Note: the PDK is modified. The flow below ran on IHP SG13G2 with a modified .lib file, in which the cells' delays, pin capacitances and power were randomly rescaled. The results are therefore not those of the original IHP SG13G2. The other PDK files (.lef, .gds, wire RC) are unchanged.

--- src/rtl/task_seq_pkg.sv ---
// rtl/task_seq_pkg.sv - shared state encoding and default parameters for the task start sequencer
package task_seq_pkg;

    typedef enum logic [0:0] {
        IDLE      = 1'b0,
        WAIT_DONE = 1'b1
    } state_t;

    localparam int DEF_ARG_W   = 8;
    localparam int DEF_DEPTH   = 4;
    localparam int DEF_TIMEOUT = 16;

endpackage

--- src/rtl/task_req_fifo.sv ---
// rtl/task_req_fifo.sv - request FIFO with registered occupancy-based full/empty
module task_req_fifo #(
    parameter  int DEPTH = 4,
    parameter  int ARG_W = 8,
    localparam int PTR_W = $clog2(DEPTH),
    localparam int LVL_W = $clog2(DEPTH + 1)
) (
    input  logic             clk,
    input  logic             resetn,
    input  logic             push,
    input  logic             pop,
    input  logic [ARG_W-1:0] wdata,
    output logic [ARG_W-1:0] rdata,
    output logic             full,
    output logic             empty,
    output logic [LVL_W-1:0] level
);

    logic [ARG_W-1:0] mem_q [DEPTH];
    logic [PTR_W-1:0] wptr_q, wptr_d;
    logic [PTR_W-1:0] rptr_q, rptr_d;
    logic [LVL_W-1:0] level_q, level_d;
    logic             push_ok;
    logic             pop_ok;

    assign full    = (level_q == LVL_W'(DEPTH));
    assign empty   = (level_q == '0);
    assign level   = level_q;
    assign rdata   = mem_q[rptr_q];

    // Requests that hit a full or empty FIFO are dropped here, so callers may drive raw strobes.
    assign push_ok = push && !full;
    assign pop_ok  = pop && !empty;

    always_comb begin
        wptr_d  = wptr_q;
        rptr_d  = rptr_q;
        level_d = level_q;
        if (push_ok) begin
            wptr_d = wptr_q + 1'b1;
        end
        if (pop_ok) begin
            rptr_d = rptr_q + 1'b1;
        end
        case ({push_ok, pop_ok})
            2'b10:   level_d = level_q + 1'b1;
            2'b01:   level_d = level_q - 1'b1;
            default: level_d = level_q;
        endcase
    end

    always_ff @(posedge clk) begin
        if (!resetn) begin
            wptr_q  <= '0;
            rptr_q  <= '0;
            level_q <= '0;
        end else begin
            wptr_q  <= wptr_d;
            rptr_q  <= rptr_d;
            level_q <= level_d;
        end
    end

    always_ff @(posedge clk) begin
        if (push_ok) begin
            mem_q[wptr_q] <= wdata;
        end
    end

endmodule

--- src/rtl/task_start_sequencer.sv ---
// rtl/task_start_sequencer.sv - issues queued task calls as Start toggles, one outstanding at a time
module task_start_sequencer
    import task_seq_pkg::*;
#(
    parameter  int ARG_W   = DEF_ARG_W,
    parameter  int DEPTH   = DEF_DEPTH,
    parameter  int TIMEOUT = DEF_TIMEOUT,
    localparam int LVL_W   = $clog2(DEPTH + 1),
    localparam int CNT_W   = $clog2(TIMEOUT)
) (
    input  logic             Clk,
    input  logic             Rst_n,
    input  logic             Req_valid,
    input  logic [ARG_W-1:0] Req_arg,
    output logic             Req_ready,
    output logic             Start,
    output logic [ARG_W-1:0] Arg,
    input  logic             Done,
    output logic             Busy,
    output logic             Err,
    output logic [LVL_W-1:0] Level
);

    state_t           state_q, state_d;
    logic [CNT_W-1:0] cnt_q, cnt_d;
    logic             start_q, start_d;
    logic [ARG_W-1:0] arg_q, arg_d;
    logic             err_q, err_d;

    logic             fifo_pop;
    logic [ARG_W-1:0] fifo_rdata;
    logic             fifo_full;
    logic             fifo_empty;
    logic [LVL_W-1:0] fifo_level;

    task_req_fifo #(
        .DEPTH (DEPTH),
        .ARG_W (ARG_W)
    ) u_fifo (
        .clk    (Clk),
        .resetn (Rst_n),
        .push   (Req_valid),
        .pop    (fifo_pop),
        .wdata  (Req_arg),
        .rdata  (fifo_rdata),
        .full   (fifo_full),
        .empty  (fifo_empty),
        .level  (fifo_level)
    );

    always_comb begin
        state_d  = state_q;
        cnt_d    = cnt_q;
        start_d  = start_q;
        arg_d    = arg_q;
        err_d    = 1'b0;
        fifo_pop = 1'b0;
        case (state_q)
            IDLE: begin
                if (!fifo_empty) begin
                    fifo_pop = 1'b1;
                    arg_d    = fifo_rdata;
                    start_d  = ~start_q;
                    cnt_d    = '0;
                    state_d  = WAIT_DONE;
                end
            end
            WAIT_DONE: begin
                // Done takes priority over an expiring timeout in the same cycle.
                if (Done) begin
                    state_d = IDLE;
                end else if (cnt_q == CNT_W'(TIMEOUT - 1)) begin
                    err_d   = 1'b1;
                    state_d = IDLE;
                end else begin
                    cnt_d = cnt_q + 1'b1;
                end
            end
            default: begin
                state_d = IDLE;
            end
        endcase
    end

    always_ff @(posedge Clk) begin
        if (!Rst_n) begin
            state_q <= IDLE;
            cnt_q   <= '0;
            start_q <= 1'b0;
            arg_q   <= '0;
            err_q   <= 1'b0;
        end else begin
            state_q <= state_d;
            cnt_q   <= cnt_d;
            start_q <= start_d;
            arg_q   <= arg_d;
            err_q   <= err_d;
        end
    end

    assign Req_ready = !fifo_full;
    assign Start     = start_q;
    assign Arg       = arg_q;
    assign Busy      = (state_q == WAIT_DONE);
    assign Err       = err_q;
    assign Level     = fifo_level;

endmodule

--- config.mk ---
export PLATFORM = ihp-sg13g2
export DESIGN_NAME = task_start_sequencer
export DESIGN_NICKNAME = d
export VERILOG_FILES = /design/src/rtl/task_seq_pkg.sv /design/src/rtl/task_req_fifo.sv /design/src/rtl/task_start_sequencer.sv
export SDC_FILE = /design/constraint.sdc
export NUM_CORES = 1
export LEC_CHECK = 0
export BUFFER_PORTS_ARGS = -buffer_cell sg13g2_buf_2
export CAP_MARGIN = 10
export CORE_MARGIN = 20
export CORE_UTILIZATION = 29
export CTS_BUF_LIST = sg13g2_buf_4 sg13g2_buf_8
export DETAILED_ROUTE_END_ITERATION = 6
export LIB_FILES = /design/modified/sg13g2_stdcell_typ_1p20V_25C.lib
export PLACE_DENSITY = 0.46
export SLEW_MARGIN = 20
export SYNTH_ARGS = -nofsm -noshare
export SYNTH_HDL_FRONTEND = slang
export SYNTH_SLANG_ARGS = --single-unit
--- constraint.sdc ---
create_clock -name Clk -period 4.2 [get_ports Clk]
set_input_delay 0.42 -clock Clk [delete_from_list [all_inputs] [get_ports Clk]]
set_output_delay 0.42 -clock Clk [all_outputs]
set_load 0.01 [all_outputs]
--- ihp-sg13g2_excerpts/config.mk ---
# Excerpt of ihp-sg13g2/config.mk
# The design's config.mk overrides what is set with ?=.
export DONT_USE_CELLS += \
sg13g2_lgcp_1 \
sg13g2_sighold \
sg13g2_slgcp_1 \
sg13g2_dfrbp_2
export CORE_MARGIN ?= 17.5
export PLACE_DENSITY ?= 0.65
export MIN_ROUTING_LAYER    ?= Metal2
export MAX_ROUTING_LAYER    ?= Metal5
--- ihp-sg13g2_excerpts/tech.lef ---
# Excerpt of ihp-sg13g2/lef/sg13g2_tech.lef
LAYER Metal2
  TYPE ROUTING ;
  DIRECTION VERTICAL ;
  PITCH 0.48 ;
  WIDTH 0.20 ;
END Metal2
LAYER Metal3
  TYPE ROUTING ;
  DIRECTION HORIZONTAL ;
  PITCH 0.42 ;
  WIDTH 0.20 ;
END Metal3
LAYER Metal4
  TYPE ROUTING ;
  DIRECTION VERTICAL ;
  PITCH 0.48 ;
  WIDTH 0.20 ;
END Metal4
LAYER Metal5
  TYPE ROUTING ;
  DIRECTION HORIZONTAL ;
  PITCH 0.42 ;
  WIDTH 0.20 ;
END Metal5
# Excerpt of ihp-sg13g2/lef/sg13g2_stdcell.lef
SITE CoreSite
  CLASS CORE ;
  SIZE 0.48 BY 3.78 ;
END CoreSite
--- ihp-sg13g2_excerpts/setRC.tcl ---
# Excerpt of ihp-sg13g2/setRC.tcl
# Resistance in kohm and capacitance in pF, per um of wire. Final timing uses extracted values instead.
set_layer_rc -layer Metal2 -resistance 2.53519E-03 -capacitance 1.69121E-04
set_layer_rc -layer Metal3 -resistance 1.54329E-03 -capacitance 1.82832E-04
set_layer_rc -layer Metal4 -resistance 6.31424E-04 -capacitance 1.66454E-04
set_layer_rc -layer Metal5 -resistance 6.84051E-04 -capacitance 8.57431E-05
set_wire_rc -signal -resistance 2.07259E-03 -capacitance 1.73072E-04
set_wire_rc -clock -resistance 2.48603E-03 -capacitance 1.44812E-04
--- ihp-sg13g2_excerpts/modified/cells.lib ---
/* modified .lib: these are not the original PDK's values */
/* Excerpt of the modified library that the flow read. It holds, for a selection of cell families,
   the type with the most instances after synthesis. It also covers part of the worst setup path
   after synthesis. Some of that path's arcs have their delay table, with only the index points near
   the path's slews and loads. Where several tables fit an arc's edges, the slowest sets its delay;
   tables that set no delay on this path are left out. The other tables are samples, cut to their
   first index points. Everything else is left out. */
/* /design/modified/sg13g2_stdcell_typ_1p20V_25C.lib (modified) */
library (sg13g2_stdcell_typ_1p20V_25C) {
  delay_model : table_lookup;
  capacitive_load_unit (1,pf);
  leakage_power_unit : "1pW";
  time_unit : "1ns";
  voltage_unit : "1V";
  nom_voltage : 1.2;
  power_lut_template (POWER_7x7ds1) {
    variable_1 : input_transition_time;
    variable_2 : total_output_net_capacitance;
  }
  lu_table_template (TIMING_DELAY_7x7ds1) {
    variable_1 : input_net_transition;
    variable_2 : total_output_net_capacitance;
  }
  power_lut_template (passive_POWER_7x1ds1) {
    variable_1 : input_transition_time;
  }
  cell (sg13g2_a21oi_1) {
    area : 9.072;
    cell_leakage_power : 180.874;
    pin (Y) {
      direction : "output";
      function : "!((A1*A2)+B1)";
      timing () {
        related_pin : "A1";
        timing_sense : negative_unate;
        timing_type : combinational;
        cell_rise (TIMING_DELAY_7x7ds1) {
          index_1 ("0.0186, 0.0966, 0.174");
          index_2 ("0.001, 0.0234, 0.039");
          values ( \
            "0.0670816, 0.255545, 0.384292", \
            "0.103886, 0.301962, 0.431315", \
            "0.124033, 0.340986, 0.471986" \
          );
        }
      }
    }
    pin (A1) {
      direction : "input";
      capacitance : 0.00355643;
    }
    pin (A2) {
      direction : "input";
      capacitance : 0.0035984;
    }
    pin (B1) {
      direction : "input";
      capacitance : 0.00339638;
    }
  }
  cell (sg13g2_and4_1) {
    area : 14.5152;
    cell_leakage_power : 309.894;
    pin (X) {
      direction : "output";
      function : "(A*B*C*D)";
      timing () {
        related_pin : "A";
        timing_sense : positive_unate;
        timing_type : combinational;
        cell_rise (TIMING_DELAY_7x7ds1) {
          index_1 ("0.0186, 0.0966");
          index_2 ("0.001, 0.0234");
          values ( \
            "0.128575, 0.222214", \
            "0.162562, 0.256977" \
          );
        }
      }
    }
    pin (A) {
      direction : "input";
      capacitance : 0.00227498;
    }
    pin (B) {
      direction : "input";
      capacitance : 0.00239596;
    }
    pin (C) {
      direction : "input";
      capacitance : 0.00239154;
    }
    pin (D) {
      direction : "input";
      capacitance : 0.00239918;
    }
  }
  cell (sg13g2_buf_2) {
    area : 9.072;
    cell_leakage_power : 216.039;
    pin (X) {
      direction : "output";
      function : "A";
    }
    pin (A) {
      direction : "input";
      capacitance : 0.00261926;
    }
  }
  cell (sg13g2_buf_8) {
    area : 23.5872;
    pin (X) {
      direction : "output";
      function : "A";
      timing () {
        related_pin : "A";
        timing_sense : positive_unate;
        timing_type : combinational;
        cell_fall (TIMING_DELAY_7x7ds1) {
          index_1 ("0.0186, 0.0966");
          index_2 ("0.001, 0.1872, 0.312");
          values ( \
            "0.0794314, 0.162016, 0.207021", \
            "0.126249, 0.210358, 0.255439" \
          );
        }
      }
    }
    pin (A) {
      direction : "input";
      capacitance : 0.00856578;
    }
  }
  cell (sg13g2_dfrbpq_1) {
    area : 48.9888;
    cell_leakage_power : 612.619;
    pin (Q) {
      direction : "output";
      function : "IQ";
      timing () {
        related_pin : "CLK";
        timing_sense : non_unate;
        timing_type : rising_edge;
        cell_fall (TIMING_DELAY_7x7ds1) {
          index_1 ("0.0186, 0.0966");
          index_2 ("0.0234, 0.039");
          values ( \
            "0.388959, 0.45334", \
            "0.459147, 0.523782" \
          );
        }
      }
    }
    pin (CLK) {
      direction : "input";
      capacitance : 0.00373907;
      internal_power () {
        rise_power (passive_POWER_7x1ds1) {
          index_1 ("0.0186, 0.0966");
          values ( \
            "0.0162388, 0.0156709" \
          );
        }
      }
    }
    pin (D) {
      direction : "input";
      capacitance : 0.00191649;
    }
    pin (RESET_B) {
      direction : "input";
      capacitance : 0.00686699;
    }
    ff (IQ,IQN) {
      clear : "RESET_B'";
      clocked_on : "CLK";
      next_state : "D";
    }
  }
  cell (sg13g2_inv_1) {
    area : 5.4432;
    cell_leakage_power : 92.6147;
    pin (Y) {
      direction : "output";
      function : "!(A)";
      timing () {
        related_pin : "A";
        timing_sense : negative_unate;
        timing_type : combinational;
        cell_rise (TIMING_DELAY_7x7ds1) {
          index_1 ("0.0186, 0.0966");
          index_2 ("0.001, 0.0234, 0.039");
          values ( \
            "0.0318753, 0.13159, 0.198612", \
            "0.0617418, 0.197437, 0.26713" \
          );
        }
      }
    }
    pin (A) {
      direction : "input";
      capacitance : 0.00341227;
    }
  }
  cell (sg13g2_mux2_1) {
    area : 18.144;
    cell_leakage_power : 376.899;
    pin (X) {
      direction : "output";
      function : "(!S*A0)+(S*A1)";
      timing () {
        related_pin : "S";
        timing_sense : negative_unate;
        timing_type : combinational;
        when : "(A0 * !A1)";
        cell_rise (TIMING_DELAY_7x7ds1) {
          index_1 ("0.0186, 0.0966");
          index_2 ("0.001, 0.0234");
          values ( \
            "0.127118, 0.203284", \
            "0.163749, 0.24003" \
          );
        }
      }
      internal_power () {
        related_pin : "S";
        rise_power (POWER_7x7ds1) {
          index_1 ("0.0186, 0.0966, 0.174");
          index_2 ("0.001, 0.0234, 0.039");
          values ( \
            "0.011709, 0.0122, 0.0122355", \
            "0.0115912, 0.0120573, 0.0121326", \
            "0.011551, 0.0119257, 0.0120052" \
          );
        }
      }
    }
    pin (A0) {
      direction : "input";
      capacitance : 0.00344788;
    }
    pin (A1) {
      direction : "input";
      capacitance : 0.00357692;
    }
    pin (S) {
      direction : "input";
      capacitance : 0.00626238;
    }
  }
  cell (sg13g2_nand2b_2) {
    area : 14.5152;
    pin (Y) {
      direction : "output";
      function : "!(!A_N*B)";
      timing () {
        related_pin : "A_N";
        timing_sense : positive_unate;
        timing_type : combinational;
        cell_fall (TIMING_DELAY_7x7ds1) {
          index_1 ("0.0966, 0.174, 0.3294");
          index_2 ("0.001, 0.0468");
          values ( \
            "0.140745, 0.260626", \
            "0.17082, 0.292176", \
            "0.215291, 0.339501" \
          );
        }
      }
    }
    pin (A_N) {
      direction : "input";
      capacitance : 0.00263962;
    }
    pin (B) {
      direction : "input";
      capacitance : 0.00673879;
    }
  }
  cell (sg13g2_nand3_1) {
    area : 9.072;
    cell_leakage_power : 143.855;
    pin (Y) {
      direction : "output";
      function : "!(A*B*C)";
    }
    pin (A) {
      direction : "input";
      capacitance : 0.00345572;
    }
    pin (B) {
      direction : "input";
      capacitance : 0.00361139;
    }
    pin (C) {
      direction : "input";
      capacitance : 0.003575;
    }
  }
  cell (sg13g2_nor2_1) {
    area : 7.2576;
    cell_leakage_power : 119.41;
    pin (Y) {
      direction : "output";
      function : "!(A+B)";
    }
    pin (A) {
      direction : "input";
      capacitance : 0.00304068;
    }
    pin (B) {
      direction : "input";
      capacitance : 0.00291906;
    }
  }
  cell (sg13g2_nor3_2) {
    area : 16.3296;
    pin (Y) {
      direction : "output";
      function : "!(A+B+C)";
      timing () {
        related_pin : "C";
        timing_sense : negative_unate;
        timing_type : combinational;
        cell_fall (TIMING_DELAY_7x7ds1) {
          index_1 ("0.174, 0.3294, 0.6408");
          index_2 ("0.001, 0.0468, 0.078");
          values ( \
            "0.0647248, 0.185874, 0.238138", \
            "0.0805857, 0.247693, 0.314504", \
            "0.0999924, 0.337661, 0.429452" \
          );
        }
      }
    }
    pin (A) {
      direction : "input";
      capacitance : 0.00575969;
    }
    pin (B) {
      direction : "input";
      capacitance : 0.0057518;
    }
    pin (C) {
      direction : "input";
      capacitance : 0.00557185;
    }
  }
  cell (sg13g2_o21ai_1) {
    area : 9.072;
    cell_leakage_power : 144.37;
    pin (Y) {
      direction : "output";
      function : "!((A1+A2)*B1)";
      timing () {
        related_pin : "A2";
        timing_sense : negative_unate;
        timing_type : combinational;
        cell_rise (TIMING_DELAY_7x7ds1) {
          index_1 ("0.0966, 0.174, 0.3294");
          index_2 ("0.0234, 0.039, 0.0648");
          values ( \
            "0.30743, 0.438854, 0.655391", \
            "0.34989, 0.481848, 0.698433", \
            "0.42882, 0.568554, 0.788137" \
          );
        }
      }
      internal_power () {
        related_pin : "B1";
        rise_power (POWER_7x7ds1) {
          index_1 ("0.0186, 0.0966, 0.174");
          index_2 ("0.001, 0.0234, 0.039");
          values ( \
            "0.00257195, 0.00335189, 0.00334031", \
            "0.00233903, 0.00299344, 0.00305262", \
            "0.00256422, 0.00277375, 0.00298083" \
          );
        }
      }
    }
    pin (A1) {
      direction : "input";
      capacitance : 0.00397843;
    }
    pin (A2) {
      direction : "input";
      capacitance : 0.00394191;
    }
    pin (B1) {
      direction : "input";
      capacitance : 0.00378736;
    }
  }
  cell (sg13g2_or2_1) {
    area : 9.072;
    cell_leakage_power : 110.299;
    pin (X) {
      direction : "output";
      function : "(A+B)";
      timing () {
        related_pin : "A";
        timing_sense : positive_unate;
        timing_type : combinational;
        cell_rise (TIMING_DELAY_7x7ds1) {
          index_1 ("0.0186, 0.0966");
          index_2 ("0.001, 0.0234, 0.039");
          values ( \
            "0.0958234, 0.20798, 0.281816", \
            "0.159002, 0.272048, 0.345974" \
          );
        }
      }
    }
    pin (A) {
      direction : "input";
      capacitance : 0.00271563;
    }
    pin (B) {
      direction : "input";
      capacitance : 0.00252683;
    }
  }
  cell (sg13g2_tiehi) {
    area : 7.2576;
    cell_leakage_power : 91.1638;
    pin (L_HI) {
      direction : "output";
      function : "1";
    }
  }
  cell (sg13g2_xnor2_1) {
    area : 14.5152;
    cell_leakage_power : 385.639;
    pin (Y) {
      direction : "output";
      function : "!(A^B)";
      timing () {
        related_pin : "A";
        timing_sense : non_unate;
        timing_type : combinational;
        cell_rise (TIMING_DELAY_7x7ds1) {
          index_1 ("0.0186, 0.0966");
          index_2 ("0.001, 0.0234");
          values ( \
            "0.0669072, 0.22929", \
            "0.100783, 0.268857" \
          );
        }
      }
    }
    pin (A) {
      direction : "input";
      capacitance : 0.00573423;
    }
    pin (B) {
      direction : "input";
      capacitance : 0.00519008;
    }
  }
}
(results with the modified .lib)
The excerpt's cells in the synthesized netlist
cells by type
  cell type         number  total area (sq um)
  dfrbpq_1          54      2645.4
  mux2_1            32      580.6
  o21ai_1           16      145.2
  inv_1             14      76.2
  nor2_1            11      79.8
  nand3_1           10      90.7
  a21oi_1           6       54.4
  xnor2_1           5       72.6
  buf_2             4       36.3
  buf_8             3       70.8
  nor3_2            2       32.7
  and4_1            2       29.0
  nand2b_2          1       14.5
  or2_1             1       9.1
  tiehi             1       7.3
  other types (12)  33      540.7
  all cells         195     4485.2

Slew, load and delay along the worst setup path after synthesis
No wires, ideal clock.

launch
  kind = reg2reg
  clock arrival at the launching flip-flop = 0.0000 ns

arc by arc
  cell type  arc       transitions   slew at the input (ns)  output load (pF)  cell delay (ns)
  dfrbpq_1   CLK to Q  rise to fall  0.0000                  0.0340            0.4159
  nand2b_2   A_N to Y  fall to fall  0.2049                  0.0138            0.2138
  o21ai_1    A2 to Y   fall to rise  0.1014                  0.0294            0.3608
  nor3_2     C to Y    rise to fall  0.3931                  0.0084            0.1140
  buf_8      A to X    fall to fall  0.0940                  0.0496            0.1466
  mux2_1     S to X    fall to rise  0.0455                  0.0019            0.1428

end of the path
  arrival = 1.3939 ns
  required time = 3.9790 ns
  path slack = 2.5852 ns

(results with the modified .lib)
==> results.py <==
metrics = {
    "setup_path": {
        "path_buf_inv": 0,
        "critPathKind": "flip-flop to flip-flop",
        "crit_chain": "nand2b_2 > nand2b_1 > nand4_1 > mux2_1",
        "critPathTopFamily": "simple AND/OR/NAND/NOR gates",
        "worstReg2RegStart": "u_fifo.level[0]",
        "cp-start-kind": "flip-flop",
        "cp.arrival_ns": 2.26,
        "worstSetupEndpointType": "flip-flop",
        "crit_fanout": 8,
        "worst_r2r_endpoint": "u_fifo.mem_q[0][1]",
        "crit_path_max_incr_delay_ns": 0.78,
        "rrSetupSlack_ns": 2.05,
        "slowest_stage": "nand4_1",
        "reg2regPathDepth": 4,
        "worstPathRequired_ns": 4.31,
    },
    "timing": {
        "hold_viol_final": 0,
        "setup_tns_ns": 0,
        "slew_violations": 0,
        "fin_skew_ns": 0.00392,
        "max_freq_ghz": 0.465,
        "slew_headroom_pct": 63.2,
        "fin_crit_sh_pct": 51.2,
        "timing.hold.ws_ns": 0.370,
        "period_minus_slack_ns": 2.15,
        "rsz0062_at_grt": "false",
        "drv_fanout": 0,
        "worst_slack_ns": 2.05,
        "finalSetupViolCount": 0,
        "worst_pin_slew_ns": 0.922,
    },
    "clock_tree": {
        "cts_resized": 0,
        "cts_htree_levels": 3,
        "cts_setup_buffers": 0,
        "clock_latency_ns": 0.32,
        "cts_root_buf": "buf_4",
        "clock-sinks": 54,
        "cts_buffer_depth": 2,
        "cts_buffers": 9,
        "holdBufCountCts": 0,
        "cts_tree": "built",
        "clk_pin_slew_worst_paths_ns": 0.07,
    },
    "grt": {
        "grt_pass1_wl_um": 11300,
        "grtUsageTotal_pct": 3.92,
        "grt_max_degree": 9,
        "grt_overflow": 0,
        "grt_pass1_vias": 1726,
        "antenna_found_initial": 0,
    },
    "layout": {
        "finalInstanceArea_um2": 5190,
        "post-route-util_pct": 34.6,
        "nets": 294,
        "area_growth_pct": 15.7,
        "finalNonFillerCells": 282,
        "antenna_cells": 0,
        "layout-drive-gt1-share_pct": 14.5,
    },
    "floorplan": {
        "n_tap_cell": 0,
        "rows": 32,
        "design.core.area_um2": 15000,
        "start_util_pct": 29.9,
        "io_pins": 27,
        "dieArea_um2": 27000,
        "die_h_um": 164,
        "die_w_um": 164,
    },
    "place": {
        "port-buffer-count": 26,
        "dp_hpwl_um": 5250,
        "place_ws_ns": 2.01,
        "placed_area_um2": 5030,
        "routabilityCongestion": 0.462,
        "dp.cells": 271,
    },
    "detailed_routing": {
        "drt-initial-drc-count": 34,
        "wirelength_um": 7200,
        "dr.pass1.iters": 4,
        "num_vias": 1510,
        "drc_errors": 0,
        "antenna_left": 0,
        "viasPerCell": 5.35,
        "wl_per_cell_um": 25.5,
    },
    "pwr": {
        "power.leakage_nw": 977,
        "power_density_nw_per_um2": 371,
        "p_total_mw": 1.92,
        "vdd_ir_drop_max_uv": 3310,
    },
    "logic_synthesis": {
        "yosysWarnings": 1,
        "ys.flop_type": "dfrbpq_1",
        "netlist.area_leader.share_pct": 59.0,
        "synth_area_leaders": "dfrbpq_1, mux2_1, mux4_1",
        "synth_cell_types": 27,
        "yosysTopAreaCell": "dfrbpq_1",
        "yosysSeqAreaShare_pct": 59.0,
        "synth.avg_cell_area_um2": 23.0,
        "synth-seq-cells": 54,
        "synth_area_um2": 4490,
        "yosysMostFrequentCell": "dfrbpq_1",
        "ys_top_cells_by_count": "dfrbpq_1, mux2_1, o21ai_1, inv_1, nor2_1",
        "synth_cells": 195,
    },
    "hold_path": {
        "holdCritStartpoint": "Req_arg[3]",
        "min_path_type": "primary input to flip-flop",
        "worstHoldPathCells": 2,
        "whs_endpoint": "u_fifo.mem_q[1][3]",
    },
    "flow_run": {
        "max_cap_violations": 0,
    },
    "run_status": {
        "status": "finished clean",
    },
}
==> how the worst max path moves through the flow <==
stage | from | end | slack, ns | cells after the start
CTS | u_fifo.level[0] | u_fifo.mem_q[0][1] | 1.95 | 4
detailed placement | u_fifo.level[0] | u_fifo.mem_q[0][1] | 2.01 | 4
floorplan | u_fifo.level[0] | u_fifo.mem_q[2][0] | 2.59 | 5
global route | u_fifo.level[0] | u_fifo.mem_q[0][1] | 1.79 | 4
finish | u_fifo.level[0] | u_fifo.mem_q[0][1] | 2.05 | 4
global placement | u_fifo.level[1] | u_fifo.mem_q[0][2] | 2.05 | 4
==> worst register-to-register path: cells and delay by family, from the launching register on <==
family / cells / stage delay [ns]
flip-flops: 1 / 0.52
multiplexers: 1 / 0.31
AND/OR/NAND/NOR: 3 / 1.12
==> cell families after synthesis <==
kind of cell              share of synthesized area (%)
buffers and inverters                              4.41
muxes                                              19.7
and+or+nand+nor                                    10.1
other                                             0.162
DFF                                                59.0
xor gates and xnor gates                           1.94
AOI/OAI and AO/OA                                  4.69
==> per-layer routing <==
layer   global-route usage [%]  vias up  wire length [um]  share of wire, %
Metal1                       -      850                 -                 -
Metal2                    9.52      658              3820                53
Metal3                    6.48        2              3380                47
Metal4                       0        0                 3             0.042
Metal5                       0        -                 0                 0
==> layout make-up <==
cell class | instances | area, um^2
repair buffers | 32 | 279
clock buffers | 11 | 160
inverters | 14 | 76.2
multi-input cells | 117 | 1630
fillers | 963 | 9790
tie cells | 54 | 392
flip-flops and latches | 54 | 2650
==> state kept, by name, indices dropped and copies added (netlist names) <==
| register | flops |
|---|---|
| Arg | 8 |
| cnt_q | 4 |
| Start | 1 |
| Busy | 1 |
| Err | 1 |
| u_fifo.mem_q | 32 |
| u_fifo.rptr_q | 2 |
| u_fifo.wptr_q | 2 |
| u_fifo.level | 3 |
==> cell usage in the layout (no fill, tap or decap), drive strengths merged <==
cell and n:
a21oi 6, a22oi 1, and2 2, and3 2
and4 2, buf 43, dfrbpq 54, inv 14
mux2 32, mux4 8, nand2 4, nand2b 4
nand3 10, nand4 1, nor2 11, nor2b 3
nor3 8, o21ai 16, or2 1, tiehi 54
xnor2 5, xor2 1
==> report_power, final <==
part | switching, mW | internal (mW)
sequential | 0.0619 | 1.28
clock | 0.130 | 0.102
combinational | 0.133 | 0.215
total | 0.325 | 1.60
No activity file was read; power rests on OpenSTA's default activity.
